--- config.mk ---
export PLATFORM = ihp-sg13g2
export DESIGN_NAME = exec_ctrl
export DESIGN_NICKNAME = d
export VERILOG_FILES = /design/src/rtl/exec_pkg.sv /design/src/rtl/exec_alu.sv /design/src/rtl/exec_ctrl.sv
export SDC_FILE = /design/constraint.sdc
export NUM_CORES = 1
export LEC_CHECK = 0
export ABC_AREA = 1
export BUFFER_PORTS_ARGS = -buffer_cell sg13g2_buf_2
export CAP_MARGIN = 30
export CORE_ASPECT_RATIO = 0.6
export CORE_MARGIN = 20
export CORE_UTILIZATION = 57
export DETAILED_ROUTE_END_ITERATION = 10
export GPL_ROUTABILITY_DRIVEN = 0
export PLACE_DENSITY = 0.93
export SETUP_SLACK_MARGIN = 0.05
export SYNTH_ARGS = -nofsm -noshare
export SYNTH_HDL_FRONTEND = slang
export SYNTH_SLANG_ARGS = --single-unit
--- constraint.sdc ---
create_clock -name clk -period 2.9 [get_ports clk]
set_input_delay 0.145 -clock clk [delete_from_list [all_inputs] [get_ports clk]]
set_output_delay 0.145 -clock clk [all_outputs]
set_load 0.05 [all_outputs]
--- src/rtl/exec_pkg.sv ---
// exec_pkg -- shared definitions for the exec_ctrl instruction controller.
//   opcode_t : instruction opcodes (A-E are undefined and retire as illegal)
//   state_t  : controller FSM states
//   *_MSB/*_LSB : bit positions of the instruction fields
//   Helpers classify opcodes by their side effects.
package exec_pkg;

  localparam int OPC_MSB = 15;
  localparam int OPC_LSB = 12;
  localparam int RD_MSB  = 11;
  localparam int RD_LSB  = 8;
  localparam int RS1_MSB = 7;
  localparam int RS1_LSB = 4;
  localparam int RS2_MSB = 3;
  localparam int RS2_LSB = 0;
  localparam int IMM_MSB = 7;
  localparam int IMM_LSB = 0;

  typedef enum logic [3:0] {
    OP_NOP  = 4'h0,
    OP_ADD  = 4'h1,
    OP_SUB  = 4'h2,
    OP_AND  = 4'h3,
    OP_OR   = 4'h4,
    OP_XOR  = 4'h5,
    OP_MOV  = 4'h6,
    OP_LDI  = 4'h7,
    OP_SHL  = 4'h8,
    OP_SHR  = 4'h9,
    OP_HALT = 4'hF
  } opcode_t;

  typedef enum logic [2:0] {
    ST_IDLE,
    ST_DECODE,
    ST_EXEC,
    ST_WB,
    ST_HALT
  } state_t;

  // Opcodes whose result updates flag_z / flag_c.
  function automatic logic sets_flags(input opcode_t op);
    case (op)
      OP_ADD, OP_SUB, OP_AND, OP_OR, OP_XOR, OP_SHL, OP_SHR: return 1'b1;
      default: return 1'b0;
    endcase
  endfunction

  // Opcodes that write rd in the write-back cycle.
  function automatic logic writes_rd(input opcode_t op);
    case (op)
      OP_ADD, OP_SUB, OP_AND, OP_OR, OP_XOR,
      OP_MOV, OP_LDI, OP_SHL, OP_SHR: return 1'b1;
      default: return 1'b0;
    endcase
  endfunction

  function automatic logic is_illegal(input logic [3:0] op);
    return (op >= 4'hA) && (op <= 4'hE);
  endfunction

endpackage

--- src/rtl/exec_alu.sv ---
// exec_alu -- purely combinational ALU for exec_ctrl.
//   op     : opcode of the instruction being executed
//   a, b   : register operands (rs1, rs2)
//   imm    : 8-bit immediate, zero-extended for LDI
//   result : DW-bit result, wrapping modulo 2^DW
//   carry  : carry-out (ADD), borrow (SUB), shifted-out bit (SHL/SHR), else 0
module exec_alu
  import exec_pkg::*;
#(
  parameter int DW = 16
) (
  input  opcode_t         op,
  input  logic [DW-1:0]   a,
  input  logic [DW-1:0]   b,
  input  logic [7:0]      imm,
  output logic [DW-1:0]   result,
  output logic            carry
);

  // One extra bit so the carry/borrow falls out of the sum directly.
  logic [DW:0] sum;

  always_comb begin
    sum    = '0;
    result = '0;
    carry  = 1'b0;
    case (op)
      OP_ADD: begin
        sum    = {1'b0, a} + {1'b0, b};
        result = sum[DW-1:0];
        carry  = sum[DW];
      end
      OP_SUB: begin
        // Top bit of the widened difference is set exactly when a < b.
        sum    = {1'b0, a} - {1'b0, b};
        result = sum[DW-1:0];
        carry  = sum[DW];
      end
      OP_AND: result = a & b;
      OP_OR:  result = a | b;
      OP_XOR: result = a ^ b;
      OP_MOV: result = a;
      OP_LDI: result = {{(DW-8){1'b0}}, imm};
      OP_SHL: begin
        result = {a[DW-2:0], 1'b0};
        carry  = a[DW-1];
      end
      OP_SHR: begin
        result = {1'b0, a[DW-1:1]};
        carry  = a[0];
      end
      default: ;
    endcase
  end

endmodule

--- src/rtl/exec_ctrl.sv ---
// exec_ctrl -- multi-cycle instruction controller driving an external
// register file (IDLE -> DECODE -> EXEC -> WB, or EXEC -> HALT).
//   clk, rst (async, active low)
//   instr/instr_valid/instr_ready : instruction handshake
//   clr                           : clear request (honoured in IDLE or HALT)
//   rf_rst                        : one-cycle clear strobe to the register file
//   rf_we/rf_addr_wr/rf_data_in   : register-file write port
//   rf_addr_rd1/2, rf_data_out1/2 : register-file read ports (combinational data)
//   done/illegal                  : retire pulse, plus undefined-opcode marker
//   halted/flag_z/flag_c          : status
module exec_ctrl
  import exec_pkg::*;
#(
  parameter int DW = 16,
  parameter int AW = 4
) (
  input  logic          clk,
  input  logic          rst,
  input  logic [DW-1:0] instr,
  input  logic          instr_valid,
  output logic          instr_ready,
  input  logic          clr,
  output logic          rf_rst,
  output logic          rf_we,
  output logic [AW-1:0] rf_addr_wr,
  output logic [DW-1:0] rf_data_in,
  output logic [AW-1:0] rf_addr_rd1,
  output logic [AW-1:0] rf_addr_rd2,
  input  logic [DW-1:0] rf_data_out1,
  input  logic [DW-1:0] rf_data_out2,
  output logic          done,
  output logic          illegal,
  output logic          halted,
  output logic          flag_z,
  output logic          flag_c
);

  state_t        state_reg, state_next;
  logic [DW-1:0] instr_reg;
  logic [DW-1:0] result_reg;
  logic          flag_z_reg, flag_c_reg;
  logic          halt_entry_reg;   // first cycle in HALT, carries the done pulse

  logic [3:0]    op_bits;
  opcode_t       op;
  logic [DW-1:0] alu_result;
  logic          alu_carry;
  logic          accept;

  assign op_bits = instr_reg[OPC_MSB:OPC_LSB];
  assign op      = opcode_t'(op_bits);
  assign accept  = instr_valid && instr_ready;

  // Addresses come straight from the latched instruction, so they are stable
  // from DECODE through EXEC; rd is only written back in WB, which is why an
  // instruction reading its own destination sees the old value.
  assign rf_addr_rd1 = AW'(instr_reg[RS1_MSB:RS1_LSB]);
  assign rf_addr_rd2 = AW'(instr_reg[RS2_MSB:RS2_LSB]);
  assign rf_addr_wr  = AW'(instr_reg[RD_MSB:RD_LSB]);
  assign rf_data_in  = result_reg;
  assign flag_z      = flag_z_reg;
  assign flag_c      = flag_c_reg;

  exec_alu #(.DW(DW)) u_alu (
    .op     (op),
    .a      (rf_data_out1),
    .b      (rf_data_out2),
    .imm    (instr_reg[IMM_MSB:IMM_LSB]),
    .result (alu_result),
    .carry  (alu_carry)
  );

  always_ff @(posedge clk or negedge rst) begin
    if (!rst) begin
      state_reg      <= ST_IDLE;
      instr_reg      <= '0;
      result_reg     <= '0;
      flag_z_reg     <= 1'b0;
      flag_c_reg     <= 1'b0;
      halt_entry_reg <= 1'b0;
    end else begin
      state_reg      <= state_next;
      halt_entry_reg <= (state_reg == ST_EXEC) && (op == OP_HALT);
      if (accept) begin
        instr_reg <= instr;
      end
      if (state_reg == ST_EXEC) begin
        result_reg <= alu_result;
        if (sets_flags(op)) begin
          flag_z_reg <= (alu_result == '0);
          flag_c_reg <= alu_carry;
        end
      end
      // rf_rst is only raised for a clr honoured in IDLE/HALT, never in EXEC,
      // so this cannot collide with the flag update above.
      if (rf_rst) begin
        flag_z_reg <= 1'b0;
        flag_c_reg <= 1'b0;
      end
    end
  end

  always_comb begin
    state_next  = state_reg;
    instr_ready = 1'b0;
    rf_rst      = 1'b0;
    rf_we       = 1'b0;
    done        = 1'b0;
    illegal     = 1'b0;
    halted      = 1'b0;
    case (state_reg)
      ST_IDLE: begin
        // rst gating keeps both strobes low while the controller is held in reset.
        instr_ready = rst && !clr;
        if (clr) begin
          rf_rst = rst;
        end else if (instr_valid) begin
          state_next = ST_DECODE;
        end
      end
      ST_DECODE: state_next = ST_EXEC;
      ST_EXEC:   state_next = (op == OP_HALT) ? ST_HALT : ST_WB;
      ST_WB: begin
        rf_we      = writes_rd(op);
        done       = 1'b1;
        illegal    = is_illegal(op_bits);
        state_next = ST_IDLE;
      end
      ST_HALT: begin
        halted = 1'b1;
        done   = halt_entry_reg;
        if (clr) begin
          rf_rst     = rst;
          state_next = ST_IDLE;
        end
      end
      default: state_next = ST_IDLE;
    endcase
  end

endmodule

==> results of run 1 <==
-- layout make-up --
class	count	area (µm²)	area share, %
Clock buffer	9	131	1.83
Clock inverter	2	10.9	0.153
Inverter	66	365	5.11
Multi-Input combinational cell	391	3800	53.2
Sequential cell	38	1860	26.1
Timing Repair Buffer	112	971	13.6
-- final timing paths --
| path | end | slack (ns) | startpoint |
|---|---|---|---|
| max | flag_z$_DFFE_PN0P_ | 0.44 | instr_reg[12]$_DFFE_PN0P_ |
| min | instr_reg[13]$_DFFE_PN0P_ | 0.10 | instr[13] |
| min reg2reg | flag_z$_DFFE_PN0P_ | 0.31 | flag_z$_DFFE_PN0P_ |
| max reg2reg | flag_z$_DFFE_PN0P_ | 0.44 | instr_reg[12]$_DFFE_PN0P_ |
| min in group asynchronous | instr_reg[8]$_DFFE_PN0P_ | 0.37 | rst |
| max in group asynchronous | rf_data_in[14]$_DFFE_PN0P_ | 2.06 | rst |
-- power breakdown --
group,total (mW),switching [mW],internal [mW]
Combinational,1.28,0.836,0.445
Sequential,1.13,0.103,1.02
Clock,0.238,0.122,0.116
Total,2.65,1.06,1.58
-- tightest hold or removal path, stage by stage --
cell and delay (ns):
buf_2 0.05, nor2_1 0.03, a21oi_1 0.03
-- cell families after synthesis --
| group | count (synthesis) | synth area share [%] |
|---|---|---|
| multiplexers | 23 | 6.59 |
| AND/OR/NAND/NOR | 265 | 36.0 |
| flip-flops | 38 | 29.4 |
| XOR/XNOR | 8 | 1.83 |
| buffers and inverters | 96 | 10.7 |
| AO/OA/AOI/OAI | 95 | 15.5 |
-- stage by stage --
| stage | hold WS [ns] | worst slack [ns] | total power, mW | utilization, % |
|---|---|---|---|---|
| after floorplan | 0.242 | 0.845 | 2.07 | - |
| after global placement | 0.289 | 0.518 | 2.38 | 68.1 |
| after detailed placement | 0.293 | 0.396 | 2.41 | 68.1 |
| after CTS | 0.0977 | 0.481 | 2.65 | 69.5 |
| after global routing | 0.0907 | 0.120 | 2.79 | 69.5 |
| final | 0.100 | 0.442 | 2.65 | 69.5 |
-- placed cells by master, fill, tap and decap left out, types with 11 or more instances in the layout --
cell type  count
buf_2         87
nand2_1       85
inv_1         65
nand3_1       51
nor2_1        48
dfrbpq_1      38
a21oi_1       29
nand2_2       29
o21ai_1       26
a22oi_1       26
buf_1         25
mux2_1        23
nand2b_1      15
a221oi_1      11
-- per-layer routing --
| layer | track usage, % | vias to the layer above |
|---|---|---|
| Metal2 | 22.7 | 1741 |
| Metal5 | 0 | - |
| Metal1 | - | 1960 |
| Metal4 | 0.310 | 6 |
| Metal3 | 16.8 | 204 |
-- cells in the mapped netlist --
cell,number,area (µm²)
mux2_1,23,417
nor2b_1,6,54.4
dlygate4sd2_1,1,14.5
o21ai_1,26,236
buf_16,1,45.4
nand2b_1,15,136
nand3b_1,2,25.4
inv_1,63,343
and3_1,2,25.4
nand2b_2,1,14.5
buf_4,6,87.1
dlygate4sd1_1,1,14.5
a22oi_1,26,282
nor3_2,1,16.3
dfrbpq_1,38,1860
nor3_1,10,90.7
and2_1,2,18.1
nor2_2,2,21.8
nor2b_2,4,50.8
nand2_2,29,316
xor2_1,1,14.5
buf_1,20,145
nand3_1,51,463
inv_2,3,21.8
a221oi_1,11,160
nand2_1,85,617
a21oi_1,29,263
nand4_1,3,32.7
nor2_1,48,348
buf_2,1,9.07
nor4_1,2,21.8
a21o_1,2,25.4
and4_1,2,29.0
xnor2_1,7,102
a21oi_2,1,14.5
==> flow_summary.ini, run 1 <==
[outcome]
outcome = finished, final reports clean

[timing]
rsz0062_at_grt = no
tightestPinTransition_ns = 0.471
maxSlewHeadroom_pct = 81.2
finalCriticalPeriod_ns = 2.46
drv_fanout = 0
fin_worst_skew_ns = 0.00631
final-hold-violation-count = 0
timing.setup.tns_ns = 0
slew_violations = 0
period_share_pct = 84.8
setup_violations = 0
fmax_ghz = 0.407

[finish]
diodes = 0
instances_no_fill = 618
fin_area_um2 = 7130
fillers = 525
final_nets = 670
area_growth_pct = 12.6
drive_gt1_share_pct = 22.2

[worst_setup_path]
criticalPathCategory = register to register
cp_slowest_cell = dfrbpq_1
crit_family = simple AND/OR/NAND/NOR gates
crit_cells = 22
critPathArrivalTime_ns = 2.56
crit_path_cell_trace = inv_1, nor3_1, nand2_1, inv_1, buf_1, a22oi_1, o21ai_1, a221oi_1, nand3_1, nor2_1, nand2_1, nor3_1, nand2b_1, nor2_1, nand2_1, nor2_1, nand3_1, nor2_1, nor2b_1, nor2b_2, nand3_1, nand2_1
critPathMaxFanout = 8
rr_worst_depth = 22
cp-start-kind = register
end_kind = register
critPathBufInv = 3
worstPathRequired_ns = 3.00
critical_path.max_stage_delay_ns = 0.23

[cts]
clock-sinks = 38
clockRootBuffer = buf_4
clkSlewWorstSetupHoldPaths_ns = 0.04
post-cts-setup-buffers = 0
cts_resized = 0
cts.htree.levels = 3
clockBufferDepth = 2
numCtsBuffers = 9
cts_tree = done
clock_latency_ns = 0.22
holdBufCountCts = 0

[drt]
drt_iter0_markers = 339
dr.max_layer_used = Metal5
wl_um = 15300
route.detailed.drc = 0
via_count = 3911
wl_metal4_um = 918
ant_nets = 0
dr_wl_metal3_um = 7460
viasPerCell = 6.33
wire_per_inst_um = 24.7
drt_pre_antenna_iters = 5
metal2_length_um = 6890

[floorplanning]
chipHeight_um = 122
ios = 88
num_tap_cells = 0
fp-row-count = 20
start_util_pct = 61.7
die_w_um = 176
core_um2 = 10300
dieArea_um2 = 21400

[pwr]
ir_drop_v = 0.00860
leakage_nw = 237
power.density_nw_per_um2 = 371

[flow_run]
maxCapViolations = 0

[placed_design]
dp_hpwl_um = 12800
portBuffers = 87
dp_cells = 607
post_dp_cell_area_um2 = 6990

[synth]
synth-seq-cells = 38
syn_inst = 525
synth_cell_type_count = 35
yosys_warnings = 1
syn_nets = 577
avgSynthCellArea_um2 = 12.1
seq_area_frac_synth_pct = 29.4
syn_area_um2 = 6340

[global_route]
grt.total_usage_pct = 9.74
antenna_found_initial = 0
grt_pass1_vias = 3862
grt_pass1_wl_um = 24300
grt_max_degree = 9
gr-total-overflow = 0

[worst_hold_path]
hold_path.class = primary input to register
hold_depth = 3
(Power assumes the default switching activity.)
==> run 2: changes to the inputs <==
--- a/config.mk
+++ b/config.mk
@@ -10,10 +10,10 @@
 export CAP_MARGIN = 30
 export CORE_ASPECT_RATIO = 0.6
 export CORE_MARGIN = 20
-export CORE_UTILIZATION = 57
+export CORE_UTILIZATION = 51
 export DETAILED_ROUTE_END_ITERATION = 10
 export GPL_ROUTABILITY_DRIVEN = 0
-export PLACE_DENSITY = 0.93
+export PLACE_DENSITY = 0.88
 export SETUP_SLACK_MARGIN = 0.05
 export SYNTH_ARGS = -nofsm -noshare
 export SYNTH_HDL_FRONTEND = slang
==> constraint.sdc (replaced) <==
create_clock -name clk -period 2.05 [get_ports clk]
set_input_delay 0.1025 -clock clk [delete_from_list [all_inputs] [get_ports clk]]
set_output_delay 0.1025 -clock clk [all_outputs]
set_load 0.05 [all_outputs]
==> flow_summary.ini, run 2 (synthesis gave the netlist of run 1 again) <==
[outcome]
violations = negative setup slack
outcome = finished, violations left

[floorplanning]
ios = 88
dieArea_um2 = 23200
start_util_pct = 53.1
core_um2 = 11900
chipHeight_um = 126
num_tap_cells = 0
fp-row-count = 22
die_w_um = 184

[finish]
layout_commonest_cell = buf_1
fillers = 453
diodes = 0
drive_gt1_share_pct = 27.2
fin_area_um2 = 9110
area_growth_pct = 43.8
postLayoutCoreUtil_pct = 76.4
instances_no_fill = 812
mostFrequentLayoutCells = 202 x buf_1, 95 x buf_2, 57 x nand2_1, 57 x nand2_2, 54 x inv_1
final_nets = 864

[global_route]
grt_pass1_wl_um = 32600
gr-total-overflow = 0
grt_max_degree = 9
grt_pass1_vias = 4979
antenna_found_initial = 0
grt.total_usage_pct = 12.3

[worst_setup_path]
crit_path_end = flag_z$_DFFE_PN0P_
worstPathRequired_ns = 2.11
crit_start = instr_reg[13]$_DFFE_PN0P_
criticalPathCategory = register to register
r2r_slack_ns = -0.29
worstReg2RegEnd = flag_z$_DFFE_PN0P_
critical_path.max_stage_delay_ns = 0.23
critPathBufInv = 3
critPathArrivalTime_ns = 2.40
crit_path_cell_trace = buf_1, nor3_2, nand2_2, inv_1, o21ai_1, nor2b_1, nor3_1, nand4_1, buf_2, nand3b_1, nor3_2, nand2_2, nor3_2, nand2b_1, nor2_2, nand2_2, nor2_2, nand3_1, nor2_1, nor2b_1, nor2b_2, nand3_1, nand2_1
crit_cells = 23
cp-start-kind = register
crit_family = simple AND/OR/NAND/NOR gates
crit-reg2reg-launch = instr_reg[13]$_DFFE_PN0P_
end_kind = register
rr_worst_depth = 23
critPathMaxFanout = 6
cp_slowest_cell = dfrbpq_2

[pwr]
pwr-share-seq_pct = 33.5
power.density_nw_per_um2 = 534
internal_power_mw = 2.86
power.share.switching_pct = 41.3
switching_power_mw = 2.01
ir_drop_v = 0.0127
total_power_mw = 4.86
power_frac_comb_pct = 55.3
p_clk_share_pct = 11.2
leakage_nw = 265

[drt]
drt_iter0_markers = 972
wire_per_inst_um = 29.2
viasPerCell = 6.79
via_count = 5513
ant_nets = 0
wl_um = 23700
route.detailed.drc = 0
drt_pre_antenna_iters = 5

[timing]
setup_violations = 7
final.setup.worst_slack_ns = -0.295
fin_worst_skew_ns = 0.00651
drv_fanout = 0
maxSlewHeadroom_pct = 89.8
final-hold-violation-count = 0
holdWs_ns = 0.111
tightestPinTransition_ns = 0.256
rsz0062_at_grt = yes
timing.setup.tns_ns = -1.02
slew_violations = 0
finalCriticalPeriod_ns = 2.34
period_share_pct = 114
fmax_ghz = 0.426

[placed_design]
dp_cells = 698
post_dp_cell_area_um2 = 7670
dp_hpwl_um = 14200
portBuffers = 87
dp_slack_ns = -0.310

[cts]
numCtsBuffers = 9
clock_latency_ns = 0.18
clockRootBuffer = buf_8
clkSlewWorstSetupHoldPaths_ns = 0.03
holdBufCountCts = 0
clockBufferDepth = 2
clock-sinks = 38
cts.htree.levels = 3
cts_tree = done

[worst_hold_path]
hold_path.class = primary input to register

[flow_run]
maxCapViolations = 0
## run 2: final cells by class
| class | instances | area (µm²) | share of cell area [%] |
|---|---|---|---|
| Inverter | 66 | 388 | 4.26 |
| Multi-Input combinational cell | 391 | 4020 | 44.1 |
| Clock buffer | 9 | 212 | 2.33 |
| Clock inverter | 2 | 10.9 | 0.119 |
| Sequential cell | 38 | 1870 | 20.5 |
| Timing Repair Buffer | 306 | 2620 | 28.7 |
## run 2: tightest hold or removal path: stages
cell	delay, ns
buf_2	0.05
nor2_1	0.03
a21oi_1	0.04
## run 2: layer usage
layer	wire length (µm)	GRT usage [%]	share of wire, %
Metal5	509	0.0757	2.1
Metal4	4460	2.82	19
Metal3	9490	18.7	40
Metal2	9250	29.2	39
## run 2: what timing repair did
item / in CTS / in global routing
pin swaps: 31 / 34
setup endpoints to repair: 5 / 10
setup buffers: 86 / 40
resized for setup: 44 / 48
endpoints found under the hold margin: 0 / 0
## run 2: how the worst min path moves through the flow
stage	slack (ns)	cells after the start	endpoint	start
CTS	0.10	3	instr_reg[15]$_DFFE_PN0P_	instr[15]
global placement	0.28	3	instr_reg[15]$_DFFE_PN0P_	instr[15]
floorplan	0.20	0	flag_c$_DFFE_PN0P_	rst
finish	0.11	3	instr_reg[13]$_DFFE_PN0P_	instr[13]
global route	0.11	2	instr_reg[8]$_DFFE_PN0P_	instr[8]
detailed placement	0.28	3	instr_reg[15]$_DFFE_PN0P_	instr[15]
## run 2: power groups by stage
stage | sequential [mW] | combinational, mW | clock (mW)
2_1_floorplan | 1.76 | 1.17 | 0
3_3_place_gp | 1.59 | 1.95 | 0
3_5_place_dp | 1.61 | 2.00 | 0
4_1_cts | 1.62 | 2.36 | 0.543
5_1_grt | 1.65 | 2.85 | 0.577
6_report | 1.63 | 2.69 | 0.544
==> run 3: changes to the inputs <==
--- a/config.mk
+++ b/config.mk
@@ -8,7 +8,6 @@
 export ABC_AREA = 1
 export BUFFER_PORTS_ARGS = -buffer_cell sg13g2_buf_2
 export CAP_MARGIN = 30
-export CORE_ASPECT_RATIO = 0.6
 export CORE_MARGIN = 20
 export CORE_UTILIZATION = 51
 export DETAILED_ROUTE_END_ITERATION = 10
@@ -18,3 +17,4 @@
 export SYNTH_ARGS = -nofsm -noshare
 export SYNTH_HDL_FRONTEND = slang
 export SYNTH_SLANG_ARGS = --single-unit
+export TNS_END_PERCENT = 10
==> flow_summary.ini, run 3 (synthesis gave the netlist of run 1 again) <==
[drt]
wl_metal4_um = 1560
viasPerCell = 6.08
wl_um = 16800
drt_pre_antenna_iters = 5
dr_wl_metal3_um = 6980
via_count = 4430
route.detailed.drc = 0
drt_iter0_markers = 453
metal2_length_um = 8280
ant_nets = 0
wire_per_inst_um = 23.1

[finish]
mostFrequentLayoutCells = 126 x buf_1, 92 x buf_2, 78 x nand2_1, 59 x inv_1, 51 x nand3_1
fillers = 594
fin_area_um2 = 8140
drive_gt1_share_pct = 24.4
diodes = 0
postLayoutCoreUtil_pct = 69.4
layout_commonest_cell = buf_1
area_growth_pct = 28.4
final_nets = 781

[cts]
clock-sinks = 38
clock_latency_ns = 0.22
clkSlewWorstSetupHoldPaths_ns = 0.04
clockRootBuffer = buf_4
cts_tree = done
clockBufferDepth = 2
numCtsBuffers = 9
cts.htree.levels = 3

[floorplanning]
core_um2 = 11700
fp-row-count = 28
ios = 88
die_w_um = 151
chipHeight_um = 151
num_tap_cells = 0
start_util_pct = 54.0
dieArea_um2 = 22900

[timing]
final-hold-violation-count = 0
final.setup.worst_slack_ns = -0.149
period_share_pct = 107
setup_violations = 2
finalCriticalPeriod_ns = 2.20
fin_worst_skew_ns = 0.00678
drv_fanout = 0
tightestPinTransition_ns = 0.242
slew_violations = 0
rsz0062_at_grt = yes
fmax_ghz = 0.455
maxSlewHeadroom_pct = 90.4

[global_route]
grt_pass1_vias = 4334
grt_pass1_wl_um = 26700
antenna_found_initial = 0
gr-total-overflow = 0
grt.total_usage_pct = 9.75
grt_max_degree = 9

[outcome]
outcome = finished, violations left
violations = negative setup slack

[worst_setup_path]
crit-reg2reg-launch = instr_reg[15]$_DFFE_PN0P_
end_kind = register
cp-start-kind = register
critPathMaxFanout = 5
critPathArrivalTime_ns = 2.31
worstReg2RegEnd = rf_data_in[3]$_DFFE_PN0P_
criticalPathCategory = register to register
worstPathRequired_ns = 2.16
rr_worst_depth = 23
r2r_slack_ns = -0.15

[pwr]
total_power_mw = 4.19
ir_drop_v = 0.0115
leakage_nw = 277
power.density_nw_per_um2 = 515

[placed_design]
dp_hpwl_um = 13700
post_dp_cell_area_um2 = 7680
portBuffers = 87

[worst_hold_path]
hold_end = instr_reg[14]$_DFFE_PN0P_
hold_path.class = primary input to register
hold_depth = 3
hold_path_startpoint = instr[14]

[flow_run]
maxCapViolations = 0
run 3: cell count changes in the layout (fill, tap and decap cells not counted), sizes merged:
cell	delta
buf	-83
run 3: critical path, stage by stage, from the launching register on:
cell and delay [ns]:
dfrbpq_2 0.21, buf_1 0.09, nand2_2 0.06, nor2_2 0.07
a221oi_1 0.16, and4_1 0.17, nand3_1 0.11, buf_1 0.10
buf_1 0.07, buf_1 0.07, buf_1 0.07, buf_1 0.07
buf_1 0.06, buf_1 0.07, buf_1 0.07, buf_1 0.07
buf_1 0.08, buf_1 0.07, buf_1 0.06, buf_1 0.06
buf_1 0.07, buf_1 0.06, buf_1 0.08, mux2_1 0.11
run 3: report_power, final:
part | internal [mW] | total (mW) | switching, mW
combinational | 0.895 | 2.25 | 1.36
clock | 0.164 | 0.339 | 0.175
sequential | 1.46 | 1.60 | 0.144
total | 2.51 | 4.19 | 1.68
run 3: area by class of cell:
class	instances	area [µm²]	share of cell area [%]
clock buffers	9	131	1.60
clock inverters	2	10.9	0.134
inverters	66	379	4.66
multi-input cells	391	3890	47.8
flip-flops and latches	38	1870	23.0
repair buffers	223	1860	22.8
run 3: per-stage QoR:
| stage | worst slack [ns] | hold WS [ns] | setup TNS [ns] | std cells |
|---|---|---|---|---|
| floorplan | 0.0379 | 0.200 | 0 | 525 |
| global placement | -0.160 | 0.281 | -0.237 | 698 |
| detailed placement | -0.202 | 0.286 | -0.781 | 698 |
| CTS | -0.0223 | 0.0465 | -0.0381 | 727 |
| global route | -0.269 | 0.0365 | -1.07 | 729 |
| finish | -0.149 | 0.0610 | -0.254 | 729 |
run 3: worst max-delay path by stage:
stage / slack, ns / from / endpoint
CTS: -0.02 / instr_reg[13]$_DFFE_PN0P_ / flag_z$_DFFE_PN0P_
finish: -0.15 / instr_reg[15]$_DFFE_PN0P_ / rf_data_in[3]$_DFFE_PN0P_
detailed placement: -0.20 / rf_data_out1[1] / flag_z$_DFFE_PN0P_
global route: -0.27 / instr_reg[13]$_DFFE_PN0P_ / flag_z$_DFFE_PN0P_
floorplan: 0.04 / rf_data_out1[1] / rf_data_in[15]$_DFFE_PN0P_
global placement: -0.16 / rf_data_out2[1] / flag_z$_DFFE_PN0P_
run 3: timing repair:
| item | CTS | global route |
|---|---|---|
| resized for setup | 37 | 5 |
| hold buffers | 0 | 0 |
| pin swaps | 15 | 3 |
| setup endpoints to repair | 2 | 7 |
| setup buffers | 18 | 2 |
run 3: layer usage:
metal / GRT usage [%] / part of all wire (%)
Metal5: 0 / 0.11
Metal4: 0.671 / 9.3
Metal3: 14.8 / 41
Metal2: 24.9 / 49
